==> src/rtl/uart_pkg.sv <==
// Shared definitions for the UART transmitter: FSM state encoding and
// serial line levels. The PARITY state only exists when UART_TX_PARITY_EN
// is defined.
package uart_pkg;

   // Serial line levels
   localparam logic IDLE_LEVEL  = 1'b1;
   localparam logic START_LEVEL = 1'b0;
   localparam logic STOP_LEVEL  = 1'b1;

   // Transmitter FSM states; fixed encodings keep debug traces stable
   // across builds with and without parity.
   typedef enum logic [2:0] {
      IDLE   = 3'd0,
      FETCH  = 3'd1,
      START  = 3'd2,
      DATA   = 3'd3,
`ifdef UART_TX_PARITY_EN
      PARITY = 3'd4,
`endif
      STOP   = 3'd5
   } tx_state_t;

endpackage : uart_pkg

==> src/rtl/uart_tx_if.sv <==
// Upstream FIFO read port seen by the UART transmitter.
// Handshake: the consumer (master) raises fifo_rd_en only while fifo_empty
// is low; each cycle with fifo_rd_en high pops exactly one word, and
// fifo_data carries that word in the following cycle (registered read).
interface uart_tx_if #(
   parameter int DATA_WIDTH = 8
) ();
   logic                  fifo_empty;
   logic                  fifo_rd_en;
   logic [DATA_WIDTH-1:0] fifo_data;

   // Transmitter side: pops words
   modport master (
      output fifo_rd_en,
      input  fifo_empty,
      input  fifo_data
   );

   // FIFO side: supplies words
   modport slave (
      input  fifo_rd_en,
      output fifo_empty,
      output fifo_data
   );
endinterface : uart_tx_if

==> src/rtl/uart_baud_tick.sv <==
// Bit-period counter for the UART transmitter. Counts 0..CLKS_PER_BIT-1,
// wraps at each bit boundary and is held at 0 while clear_i is high.
// bit_end_o marks the last cycle of a bit, bit_pre_end_o the cycle before.
module uart_baud_tick #(
   parameter int unsigned CLKS_PER_BIT = 16
) (
   input  logic clk,
   input  logic rst,
   input  logic clear_i,
   output logic bit_end_o,
   output logic bit_pre_end_o
);

   localparam int CNT_W = $clog2(CLKS_PER_BIT);
   localparam logic [CNT_W-1:0] CNT_LAST = CNT_W'(CLKS_PER_BIT - 1);
   localparam logic [CNT_W-1:0] CNT_PRE  = CNT_W'(CLKS_PER_BIT - 2);

   logic [CNT_W-1:0] cnt_q;
   logic [CNT_W-1:0] cnt_d;

   assign bit_end_o     = (cnt_q == CNT_LAST);
   assign bit_pre_end_o = (cnt_q == CNT_PRE);

   // Next count: clear, wrap at the bit boundary, otherwise increment
   always_comb begin
      cnt_d = cnt_q + CNT_W'(1);
      if (clear_i || bit_end_o) begin
         cnt_d = '0;
      end
   end

   // Counter register
   always_ff @(posedge clk or negedge rst) begin
      if (!rst) begin
         cnt_q <= '0;
      end else begin
         cnt_q <= cnt_d;
      end
   end

endmodule : uart_baud_tick

==> src/rtl/uart_tx.sv <==
// UART transmitter fed from a synchronous FIFO with registered read data.
// Frame: start bit, DATA_WIDTH data bits LSB first, optional even parity
// bit (enabled by defining UART_TX_PARITY_EN), one stop bit. Each bit lasts
// CLKS_PER_BIT clocks. One pop per frame; a popped word is latched in the
// FETCH cycle, so the start bit begins two cycles after the pop.
module uart_tx
   import uart_pkg::*;
#(
   parameter int unsigned DATA_WIDTH   = 8,
   parameter int unsigned CLKS_PER_BIT = 16
) (
   input  logic       clk,
   input  logic       rst,
   uart_tx_if.master  fifo,
   output logic       tx,
   output logic       busy,
   output logic       tx_done,
   output tx_state_t  state_o
);

   localparam int BIT_W = (DATA_WIDTH > 1) ? $clog2(DATA_WIDTH) : 1;
   localparam logic [BIT_W-1:0] BIT_LAST = BIT_W'(DATA_WIDTH - 1);

   tx_state_t             state_q;
   logic [DATA_WIDTH-1:0] shift_q;
   logic [BIT_W-1:0]      bit_idx_q;
   logic                  tx_q;
   logic                  busy_q;
   logic                  done_q;
`ifdef UART_TX_PARITY_EN
   logic                  parity_q;
`endif

   logic baud_clear;
   logic bit_end;
   logic bit_pre_end;

   // Pop only from IDLE with data available, never while reset is asserted
   assign fifo.fifo_rd_en = rst && (state_q == IDLE) && !fifo.fifo_empty;

   // The bit counter sits at 0 until the start bit, so every bit-carrying
   // state is entered with a fresh count (later entries coincide with wrap).
   assign baud_clear = (state_q == IDLE) || (state_q == FETCH);

   uart_baud_tick #(
      .CLKS_PER_BIT (CLKS_PER_BIT)
   ) u_baud (
      .clk           (clk),
      .rst           (rst),
      .clear_i       (baud_clear),
      .bit_end_o     (bit_end),
      .bit_pre_end_o (bit_pre_end)
   );

   assign tx      = tx_q;
   assign busy    = busy_q;
   assign tx_done = done_q;
   assign state_o = state_q;

   // Frame sequencer with registered line, busy and done outputs
   always_ff @(posedge clk or negedge rst) begin
      if (!rst) begin
         state_q   <= IDLE;
         shift_q   <= '0;
         bit_idx_q <= '0;
         tx_q      <= IDLE_LEVEL;
         busy_q    <= 1'b0;
         done_q    <= 1'b0;
`ifdef UART_TX_PARITY_EN
         parity_q  <= 1'b0;
`endif
      end else begin
         done_q <= 1'b0;
         case (state_q)
            IDLE: begin
               tx_q <= IDLE_LEVEL;
               if (fifo.fifo_rd_en) begin
                  state_q <= FETCH;
                  busy_q  <= 1'b1;
               end
            end

            // Read data is valid now, one cycle after the pop
            FETCH: begin
               shift_q   <= fifo.fifo_data;
               bit_idx_q <= '0;
`ifdef UART_TX_PARITY_EN
               parity_q  <= ^fifo.fifo_data;
`endif
               tx_q      <= START_LEVEL;
               state_q   <= START;
            end

            START: begin
               if (bit_end) begin
                  tx_q    <= shift_q[0];
                  shift_q <= shift_q >> 1;
                  state_q <= DATA;
               end
            end

            // shift_q[0] always holds the next bit to drive
            DATA: begin
               if (bit_end) begin
                  if (bit_idx_q == BIT_LAST) begin
`ifdef UART_TX_PARITY_EN
                     tx_q    <= parity_q;
                     state_q <= PARITY;
`else
                     tx_q    <= STOP_LEVEL;
                     state_q <= STOP;
`endif
                  end else begin
                     bit_idx_q <= bit_idx_q + BIT_W'(1);
                     tx_q      <= shift_q[0];
                     shift_q   <= shift_q >> 1;
                  end
               end
            end

`ifdef UART_TX_PARITY_EN
            PARITY: begin
               if (bit_end) begin
                  tx_q    <= STOP_LEVEL;
                  state_q <= STOP;
               end
            end
`endif

            // Done is raised one edge early so it lands on the last stop cycle
            STOP: begin
               if (bit_pre_end) begin
                  done_q <= 1'b1;
               end
               if (bit_end) begin
                  tx_q    <= IDLE_LEVEL;
                  busy_q  <= 1'b0;
                  state_q <= IDLE;
               end
            end

            default: begin
               tx_q    <= IDLE_LEVEL;
               busy_q  <= 1'b0;
               state_q <= IDLE;
            end
         endcase
      end
   end

endmodule : uart_tx

==> src/flat_wrapper.sv <==
// flat-port wrapper written by rule: the top's interface ports become plain ports
module uart_tx_flat import uart_pkg::*;
#(
   parameter int unsigned DATA_WIDTH   = 8,
   parameter int unsigned CLKS_PER_BIT = 16
)
  (clk, rst, tx, busy, tx_done, state_o, fifo_fifo_rd_en, fifo_fifo_empty, fifo_fifo_data);
  uart_tx_if #(.DATA_WIDTH(DATA_WIDTH)) fifo_i ();
  input  logic clk;
  input  logic rst;
  output logic tx;
  output logic busy;
  output logic tx_done;
  output tx_state_t state_o;
  output wire logic [$bits(fifo_i.fifo_rd_en)-1:0] fifo_fifo_rd_en;
  input wire logic [$bits(fifo_i.fifo_empty)-1:0] fifo_fifo_empty;
  input wire logic [$bits(fifo_i.fifo_data)-1:0] fifo_fifo_data;
  assign fifo_fifo_rd_en = fifo_i.fifo_rd_en;
  assign fifo_i.fifo_empty = fifo_fifo_empty;
  assign fifo_i.fifo_data = fifo_fifo_data;
  uart_tx #(.DATA_WIDTH(DATA_WIDTH), .CLKS_PER_BIT(CLKS_PER_BIT)) u_core (.clk(clk), .rst(rst), .fifo(fifo_i), .tx(tx), .busy(busy), .tx_done(tx_done), .state_o(state_o));
endmodule
==> config.mk <==
export PLATFORM = asap7
export DESIGN_NAME = uart_tx_flat
export DESIGN_NICKNAME = d
export VERILOG_FILES = /design/src/rtl/uart_pkg.sv /design/src/rtl/uart_tx_if.sv /design/src/rtl/uart_baud_tick.sv /design/src/rtl/uart_tx.sv /design/src/flat_wrapper.sv
export SDC_FILE = /design/constraint.sdc
export NUM_CORES = 1
export LEC_CHECK = 0
export ABC_AREA = 1
export BUFFER_PORTS_ARGS = -buffer_cell BUFx4_ASAP7_75t_R
export CAP_MARGIN = 10
export CORE_AREA = 0.8 0.8 9.9 10.1
export CORNER = TC
export CTS_BUF_LIST = BUFx8_ASAP7_75t_R
export CTS_CLUSTER_DIAMETER = 10
export CTS_CLUSTER_SIZE = 24
export DETAILED_ROUTE_END_ITERATION = 16
export DIE_AREA = 0 0 10.7 10.9
export HOLD_SLACK_MARGIN = 12.0
export PLACE_DENSITY_LB_ADDON = 0.1
export SKIP_CTS_REPAIR_TIMING = 1
export SYNTH_ARGS = -nofsm -noshare
export SYNTH_HDL_FRONTEND = slang
export SYNTH_SLANG_ARGS = --single-unit
export TNS_END_PERCENT = 50
==> constraint.sdc <==
# times in ps, capacitances in fF
create_clock -name clk -period 290 [get_ports clk]
set_input_delay 43.5 -clock clk [delete_from_list [all_inputs] [get_ports clk]]
set_output_delay 43.5 -clock clk [all_outputs]
set_load 5 [all_outputs]
==> qor.csv, run 1 <==
metric;value;unit
status;finished, final reports clean;
core area;83.3;um^2
total gr overflow;0;
asr flop ratio synth;100;%
input/output buffers;17;
setup tns final;0;ps
final design utilization;30.5;%
Mapped Cells;155;
clk buf depth;2;
via count;1327;
M4 WL;16;um
Ports;18;
worst skew pair latency;45;ps
antenna cells;0;
routability cong.;0.514;
Final #Nets;211;
WL final;376;um
Final Max Slew Viols;0;
top cells by count, synth;NAND2x1 (34), INVx1 (24), DFFASRHQNx1 (21), NOR2x1 (21), OAI21x1 (10);
# fillers;416;
router iterations before antenna repair;2;
dpl hpwl;297;um
min cycle time layout;281;ps
top-count cell post-synth;NAND2x1;
storage element area;7.96;um^2
Reg clk slew, reported paths;17;ps
Die H;10.9;um
GR Util M3;8.68;%
area leader, netlist;DFFASRHQNx1;
PD cells;21200;nW/um^2
peak supply drop;0.00359;V
share of the synthesized area in the top cell type;39.5;%
Max-Slew Margin vs Limit;72.3;%
largest net degree at the start of global routing;22;
RSZ-0062 raised after global routing;false;
Setup-failing EPs final;0;
Max FO, Critical Path;4;
# H-tree levels;1;
Final period util;96.7;%
M3 wire length;192;um
compound-cell area share of the yosys netlist;15.3;%
Achievable Freq;3.56;GHz
M4 GRT Util;1.13;%
Worst setup EP type;primary output;
die area;117;um^2
Synth cell types;25;
simple-gate share of the synthesized area;35.4;%
Sink Count;21;
max-cap viol count;0;
Area Growth Syn to Fin;26.2;%
Tightest Pin Transition;88.7;ps
Routed WL per cell;1.41;um
GR peak layer;M2;
share of post-route cells with drive strength above 1;22.1;%
first-pass GRT wire length;627;um
Leak;16.9;nW
CP Launch Type;flop;
DRT iter0 DRCs;13;
clock root buffer;BUFx8;
TritonCTS Buffers;3;
Multi-input gate area;10.4;um^2
main area contributors after synthesis;DFFASRHQNx1 (40%), NAND2x1 (15%), NOR2x1 (9.1%), OAI21x1 (5.8%), INVx1 (5.2%);
Starting Density;24.2;%
crit path kind;reg2out;
post-synthesis register bit count;21;
vias in the first global route;1355;
CTS tree;built;
Die Wd;10.7;um
Hold Path Class;in2async;
top_reg_cell synth;DFFASRHQNx1;
Crit path required time;247;ps
Final Skew;2.01;ps
grt M2 use;9.56;%
Site Rows;34;
Fin. Hold Viols;0;
post-synthesis xor/xnor area fraction;0.796;%
Mapped Area;20.2;um^2
drt via density;4.97;
design area;25.4;um^2
Post-Syn Area per Cell;0.130;um^2
placed inst area;24.9;um^2
wire length on M2;157;um
total track usage;4.26;%
Antenna Nets Post-Route;0;
post-synthesis adder-cell area fraction;0;%
arrival time at the worst endpoint;237;ps
# DRC;0;
Syn. warnings;1;
Reg2Reg Setup Slack;22;ps
register area share after synthesis;39.5;%
largest family of logic cells by synthesized area;simple AND/OR/NAND/NOR gates;
[registers in the layout, indices dropped and copies added (netlist names)]
register             flops
u_core.shift_q           8
u_core.u_baud.cnt_q      4
u_core.state_o           3
u_core.tx_done           1
u_core.tx                1
u_core.busy              1
u_core.bit_idx_q         3
[stage by stage]
step / power [mW] / hold slack (ps) / worst slack, ps / cells
after floorplan: 0.432 / 16.8 / 52.1 / 175
after global placement: 0.480 / 67.2 / 19.7 / 263
after detailed placement: 0.482 / 69.4 / 17.6 / 263
after CTS: 0.547 / 25.8 / 7.90 / 267
after global routing: 0.567 / 25.2 / 0.449 / 267
final: 0.540 / 24.7 / 9.47 / 267
[layer usage]
layer,up-vias,share of wire [%]
M7,-,0
M6,0,0
M5,0,2.4
M4,11,4.3
M3,42,51
M2,734,42
M1,540,-
[logic make-up (layout without fill, tap and decap cells)]
kind of cell / after synthesis / after routing
compound gates: 29 / 29
xor+xnor: 1 / 1
buf+inv: 31 / 55
flops: 21 / 21
other cells: 1 / 21
simple gates: 72 / 72
[final timing paths]
check | startpoint | to | cells past startpoint
min reg2reg | u_core.busy | u_core.busy | 3
max in group asynchronous | rst | u_core.tx | 2
min | rst | u_core.busy | 2
max reg2reg | u_core.state_o[0] | u_core.shift_q[6] | 6
min in group clk | rst | u_core.busy | 3
max | u_core.state_o[1] | fifo_fifo_rd_en | 4
[cell type report]
cell class                      count  share of cell area, %
Inverter                           27                   5.05
Multi-Input combinational cell    102                   40.8
Tie cell                           21                   3.61
Clock inverter                      1                  0.172
Timing Repair Buffer               24                   9.23
Sequential cell                    21                   31.3
Clock buffer                        3                   2.06
Tap cell                           68                   7.80
[report_power, final]
group          switching (mW)  total, mW  leakage, nW  internal (mW)
clock                  0.0284     0.0644        0.742         0.0360
combinational           0.191      0.315         12.8          0.124
sequential             0.0373      0.160         3.43          0.123
total                   0.257      0.540         16.9          0.283
[worst max-delay path, stage by stage (launching register included)]
cell and delay [ps]:
DFFASRHQNx1 74, BUFx3 35, NAND3x1 32, NOR2x1 17, BUFx4 33
[placed cells by master (no fill, tap or decap)]
master        n
NAND2x1      34
INVx1        25
NOR2x1       21
DFFASRHQNx1  21
TIEHIx1      21
BUFx4        17
OAI21x1      10
AO21x1        9
BUFx3         7
OA21x2        5
AOI21x1       4
AND2x2        3
NOR3x1        3
BUFx8         3
AND3x1        2
NAND3x1       2
AND4x1        2
NAND2x2       2
NOR2x2        2
INVx5         1
INVx3         1
NOR3x2        1
INVx2         1
XNOR2x2       1
OAI22x1       1
(Power assumes the default switching activity.)
==> run 2: changes to the inputs <==
--- a/config.mk
+++ b/config.mk
@@ -8,13 +8,13 @@
 export ABC_AREA = 1
 export BUFFER_PORTS_ARGS = -buffer_cell BUFx4_ASAP7_75t_R
 export CAP_MARGIN = 10
-export CORE_AREA = 0.8 0.8 9.9 10.1
+export CORE_AREA = 0.8 0.8 7.7 13
 export CORNER = TC
 export CTS_BUF_LIST = BUFx8_ASAP7_75t_R
 export CTS_CLUSTER_DIAMETER = 10
 export CTS_CLUSTER_SIZE = 24
 export DETAILED_ROUTE_END_ITERATION = 16
-export DIE_AREA = 0 0 10.7 10.9
+export DIE_AREA = 0 0 8.5 13.8
 export HOLD_SLACK_MARGIN = 12.0
 export PLACE_DENSITY_LB_ADDON = 0.1
 export SKIP_CTS_REPAIR_TIMING = 1
==> run 2 against run 1 <==
First-iteration DRC count rose by 130%. Critical path depth is the same. Combinational power up 4%. Sequential power decreased by 3%. Via count increased by 1.2%. Largest cell class unchanged. Die area rose by 0.57%. Worst hold slack improved by 0.46 ps. Highest routed layer unchanged. Critical endpoint unchanged. Flip-flop and latch count stayed put. Power is 1.4% higher. Critical path type unchanged.
==> qor.csv, run 2 (same netlist as run 1, synthesis figures left out) <==
metric;value;unit
status;finished, final reports clean;
via count;1343;
Register-to-Register Path Depth;7;
Final period util;97.1;%
routability cong.;0.488;
most frequent cells in the layout;NAND2x1 (34), INVx1 (25), NOR2x1 (21), DFFASRHQNx1 (21), TIEHIx1 (21);
Max FO, Critical Path;4;
DRT iter0 DRCs;30;
CP Launch Type;flop;
Sink Count;21;
peak supply drop;0.00266;V
clock root buffer;BUFx8;
min cycle time layout;282;ps
Die Wd;8.50;um
CP Cell Sequence;BUFx3, NAND3x1, NOR2x1, BUFx4;
Fin. Hold Viols;0;
M3 wire length;226;um
input/output buffers;17;
most common cell after layout, fill and taps aside;NAND2x1;
Reg clk slew, reported paths;17;ps
Setup-failing EPs final;0;
Sw Pwr;0.260;mW
max-cap viol count;0;
router iterations before antenna repair;2;
core area;83.3;um^2
crit-path max cell delay;76;ps
Antenna Nets Post-Route;0;
RSZ-0062 raised after global routing;false;
Leak;17.1;nW
Final Skew;2.19;ps
Worst Path Buf+Inv;2;
Worst setup EP type;primary output;
Die H;13.8;um
vias in the first global route;1332;
# H-tree levels;1;
Achievable Freq;3.55;GHz
worst skew pair latency;46;ps
CP Depth;4;
wire length on M2;138;um
first-pass GRT wire length;646;um
M4 WL;19;um
Area Growth Syn to Fin;30.2;%
WL final;397;um
TritonCTS Buffers;3;
share of post-route cells with drive strength above 1;22.9;%
cell internal pwr;0.288;mW
Final Max Slew Viols;0;
Reg2Reg Setup Slack;26;ps
total track usage;4.61;%
Tightest Pin Transition;85.4;ps
clk buf depth;2;
Max-Slew Margin vs Limit;73.3;%
CP max-delay cell;DFFASRHQNx1;
CTS tree;built;
Hold Path Class;in2async;
Comb pwr share;59.7;%
Crit path max-delay family;flip-flops;
Final #Nets;213;
# DRC;0;
sw frac;47.4;%
power share of the clock group;12.0;%
Finished Layout Cells;291;
Regs by FF count;u_core.shift_q (8), u_core.u_baud.cnt_q (4);
PD cells;20900;nW/um^2
Ports;18;
Most flops, register;u_core.shift_q;
Starting Density;24.2;%
final design utilization;31.5;%
Routed WL per cell;1.36;um
Critical R2R Launch;u_core.state_o[1];
arrival time at the worst endpoint;238;ps
total gr overflow;0;
antenna cells;0;
RR Endpoint;u_core.shift_q[4];
crit path from;u_core.state_o[1];
Site Rows;45;
cell count after placement;284;
largest net degree at the start of global routing;22;
die area;117;um^2
Crit path required time;247;ps
crit path kind;reg2out;
drt via density;4.62;
Seq pwr share;28.4;%
dpl hpwl;316;um
Largest register FFs;8;
==> run 2: how the worst max path moves through the flow <==
stage | end | slack, ps
after floorplan | u_core.shift_q[0] | 52
after global placement | u_core.shift_q[2] | 21
after detailed placement | u_core.shift_q[6] | 19
after CTS | fifo_fifo_rd_en | -2
after global routing | fifo_fifo_rd_en | 2
final | fifo_fifo_rd_en | 8
==> run 2: layer usage <==
layer	track usage [%]	part of all wire, %
M3	10.4	57
M4	1.17	4.8
M6	0	0
M2	8.67	35
M7	0	0
M5	1.97	3.3
==> run 2: layout make-up <==
type	instances	area [um^2]
clock buffers	3	0.525
clock inverters	1	0.0437
fillers	445	57.1
inverters	27	1.28
multi-input cells	102	10.4
flip-flops and latches	21	7.96
well taps	90	2.62
tie cells	21	0.919
repair buffers	26	2.52
==> run 2: power by group through the flow <==
stage	sequential (mW)	clock (mW)	combinational, mW
after floorplan	0.153	0	0.278
after global placement	0.161	0	0.317
after detailed placement	0.161	0	0.318
after CTS	0.160	0.0673	0.319
after global routing	0.158	0.0699	0.348
final	0.155	0.0655	0.327
==> run 2: stage by stage <==
stage / instance area, um^2 / TNS, ps / hold WS, ps / power, mW / setup slack [ps]
floorplan: 21.0 / 0 / 16.8 / 0.432 / 52.1
global placement: 25.4 / 0 / 65.4 / 0.478 / 20.9
detailed placement: 25.4 / 0 / 65.9 / 0.479 / 18.5
CTS: 26.0 / -1.74 / 26.6 / 0.546 / -1.74
global route: 26.2 / 0 / 25.6 / 0.575 / 1.97
finish: 26.2 / 0 / 25.2 / 0.547 / 8.38
==> run 2: worst register-to-register path, stage by stage (launching register included) <==
cell and delay [ps]:
DFFASRHQNx1 76, BUFx3 34, AND2x2 24, INVx1 14, NAND2x1 17, AOI21x1 44, NAND2x1 20, NAND2x1 17
==> run 3: changes to the inputs <==
--- a/config.mk
+++ b/config.mk
@@ -8,11 +8,12 @@
 export ABC_AREA = 1
 export BUFFER_PORTS_ARGS = -buffer_cell BUFx4_ASAP7_75t_R
 export CAP_MARGIN = 10
+export CELL_PAD_IN_SITES_DETAIL_PLACEMENT = 1
+export CELL_PAD_IN_SITES_GLOBAL_PLACEMENT = 1
 export CORE_AREA = 0.8 0.8 7.7 13
 export CORNER = TC
 export CTS_BUF_LIST = BUFx8_ASAP7_75t_R
 export CTS_CLUSTER_DIAMETER = 10
-export CTS_CLUSTER_SIZE = 24
 export DETAILED_ROUTE_END_ITERATION = 16
 export DIE_AREA = 0 0 8.5 13.8
 export HOLD_SLACK_MARGIN = 12.0
==> run 3 against run 2 <==
Cell area increased by 0.67%. First-iteration DRC count decreased by 37%. Power up 0.49%. Worst hold slack improved by 0.74 ps. Combinational power is essentially flat. Routed wire length up 2.8%. Die area did not move. Clock-buffer cell count is the same. Clock power fell by 0.6%.
==> qor.csv, run 3 (same netlist as run 1, synthesis figures left out) <==
metric;value;unit
status;finished, final reports clean;
Max-Slew Margin vs Limit;73.3;%
final design utilization;31.7;%
total track usage;4.78;%
drt via density;4.54;
Hold Path Class;in2async;
vias in the first global route;1368;
Reg clk slew, reported paths;16;ps
CP Launch Type;flop;
peak supply drop;0.00279;V
Area Growth Syn to Fin;31.1;%
min cycle time layout;273;ps
most frequent cells in the layout;NAND2x1 (34), INVx1 (25), NOR2x1 (21), DFFASRHQNx1 (21), TIEHIx1 (21);
input/output buffers;17;
Ports;18;
RSZ-0062 raised after global routing;false;
Final #Nets;215;
Achievable Freq;3.67;GHz
design area;26.4;um^2
first-pass GRT wire length;670;um
share of post-route cells with drive strength above 1;23.6;%
Regs by FF count;u_core.shift_q (8), u_core.u_baud.cnt_q (4);
Final Skew;1.68;ps
Max FO, Critical Path;9;
routability cong.;0.519;
Tightest Pin Transition;85.4;ps
CTS tree;built;
Most flops, register;u_core.shift_q;
Antenna Nets Post-Route;0;
Largest register FFs;8;
max-cap viol count;0;
router iterations before antenna repair;2;
Routed WL per cell;1.39;um
dpl hpwl;331;um
clock root buffer;BUFx8;
Fin. Hold Viols;0;
total gr overflow;0;
# DRC;0;
Leak;17.5;nW
Starting Density;24.2;%
via count;1330;
antenna cells;0;
Final Max Slew Viols;0;
Sink Count;21;
WL final;408;um
arrival time at the worst endpoint;229;ps
DRT iter0 DRCs;19;
Worst setup EP type;primary output;
Setup-failing EPs final;0;
placed inst area;25.4;um^2
setup tns final;0;ps
Die H;13.8;um
core area;83.3;um^2
PD cells;20800;nW/um^2
Die Wd;8.50;um
die area;117;um^2
TritonCTS Buffers;3;
Site Rows;45;
Final period util;94.0;%
# H-tree levels;1;
largest net degree at the start of global routing;22;
most common cell after layout, fill and taps aside;NAND2x1;
clk buf depth;2;
worst skew pair latency;46;ps
Crit path required time;247;ps
crit path kind;reg2out;
## run 3: cell count changes in the layout (fill, tap and decap cells not counted), sizes merged
cell,before,now
BUF,29,31
## run 3: report_power, final
| part | internal, mW | leakage [nW] | switching, mW |
|---|---|---|---|
| logic | 0.131 | 13.3 | 0.198 |
| clock network | 0.0360 | 0.742 | 0.0292 |
| registers | 0.123 | 3.43 | 0.0329 |
| total | 0.290 | 17.5 | 0.260 |
## run 3: critical path: stages, from the launching register on
cell and delay [ps]:
DFFASRHQNx1 56, BUFx3 34, NAND3x1 42, NOR2x1 17, BUFx4 33
## run 3: cell type report
cell class | count | area [um^2]
tie | 21 | 0.919
inverter | 27 | 1.28
clock inverter | 1 | 0.0437
timing repair buffer | 28 | 2.70
multi-input combinational | 102 | 10.4
sequential | 21 | 7.96
tap | 90 | 2.62
fill | 505 | 56.9
clock buffer | 3 | 0.525
## run 3: worst paths after layout
path | startpoint | endpoint | slack, ps | depth (start not counted)
setup / recovery | u_core.state_o[2] | fifo_fifo_rd_en | 17 | 4
hold reg to reg | u_core.busy | u_core.busy | 66 | 3
setup reg to reg | u_core.state_o[0] | u_core.shift_q[1] | 31 | 7
hold / removal | rst | u_core.bit_idx_q[1] | 26 | 2
min in group clk | fifo_fifo_empty | u_core.busy | 40 | 4
max in group asynchronous | rst | u_core.tx | 220 | 2
## run 3: routing by layer
layer / wire [um] / vias to the layer above / part of all wire, % / global-route usage, %
M1: - / 548 / - / -
M2: 134 / 745 / 33 / 8.58
M3: 244 / 26 / 60 / 11.0
M4: 14 / 11 / 3.4 / 1.17
M5: 14 / 0 / 3.4 / 2.18
M6: 0 / 0 / 0 / 0
M7: 0 / - / 0 / 0
## run 3: through the flow
stage                     hold WS (ps)  setup WS [ps]  power [mW]  std cells
after floorplan                   16.8           52.1       0.432        175
after global placement            69.3           23.0       0.479        284
after detailed placement          68.1           18.3       0.480        284
after CTS                         27.3          -2.07       0.546        288
after global routing              28.1           10.6       0.577        293
final                             25.9           17.4       0.550        293
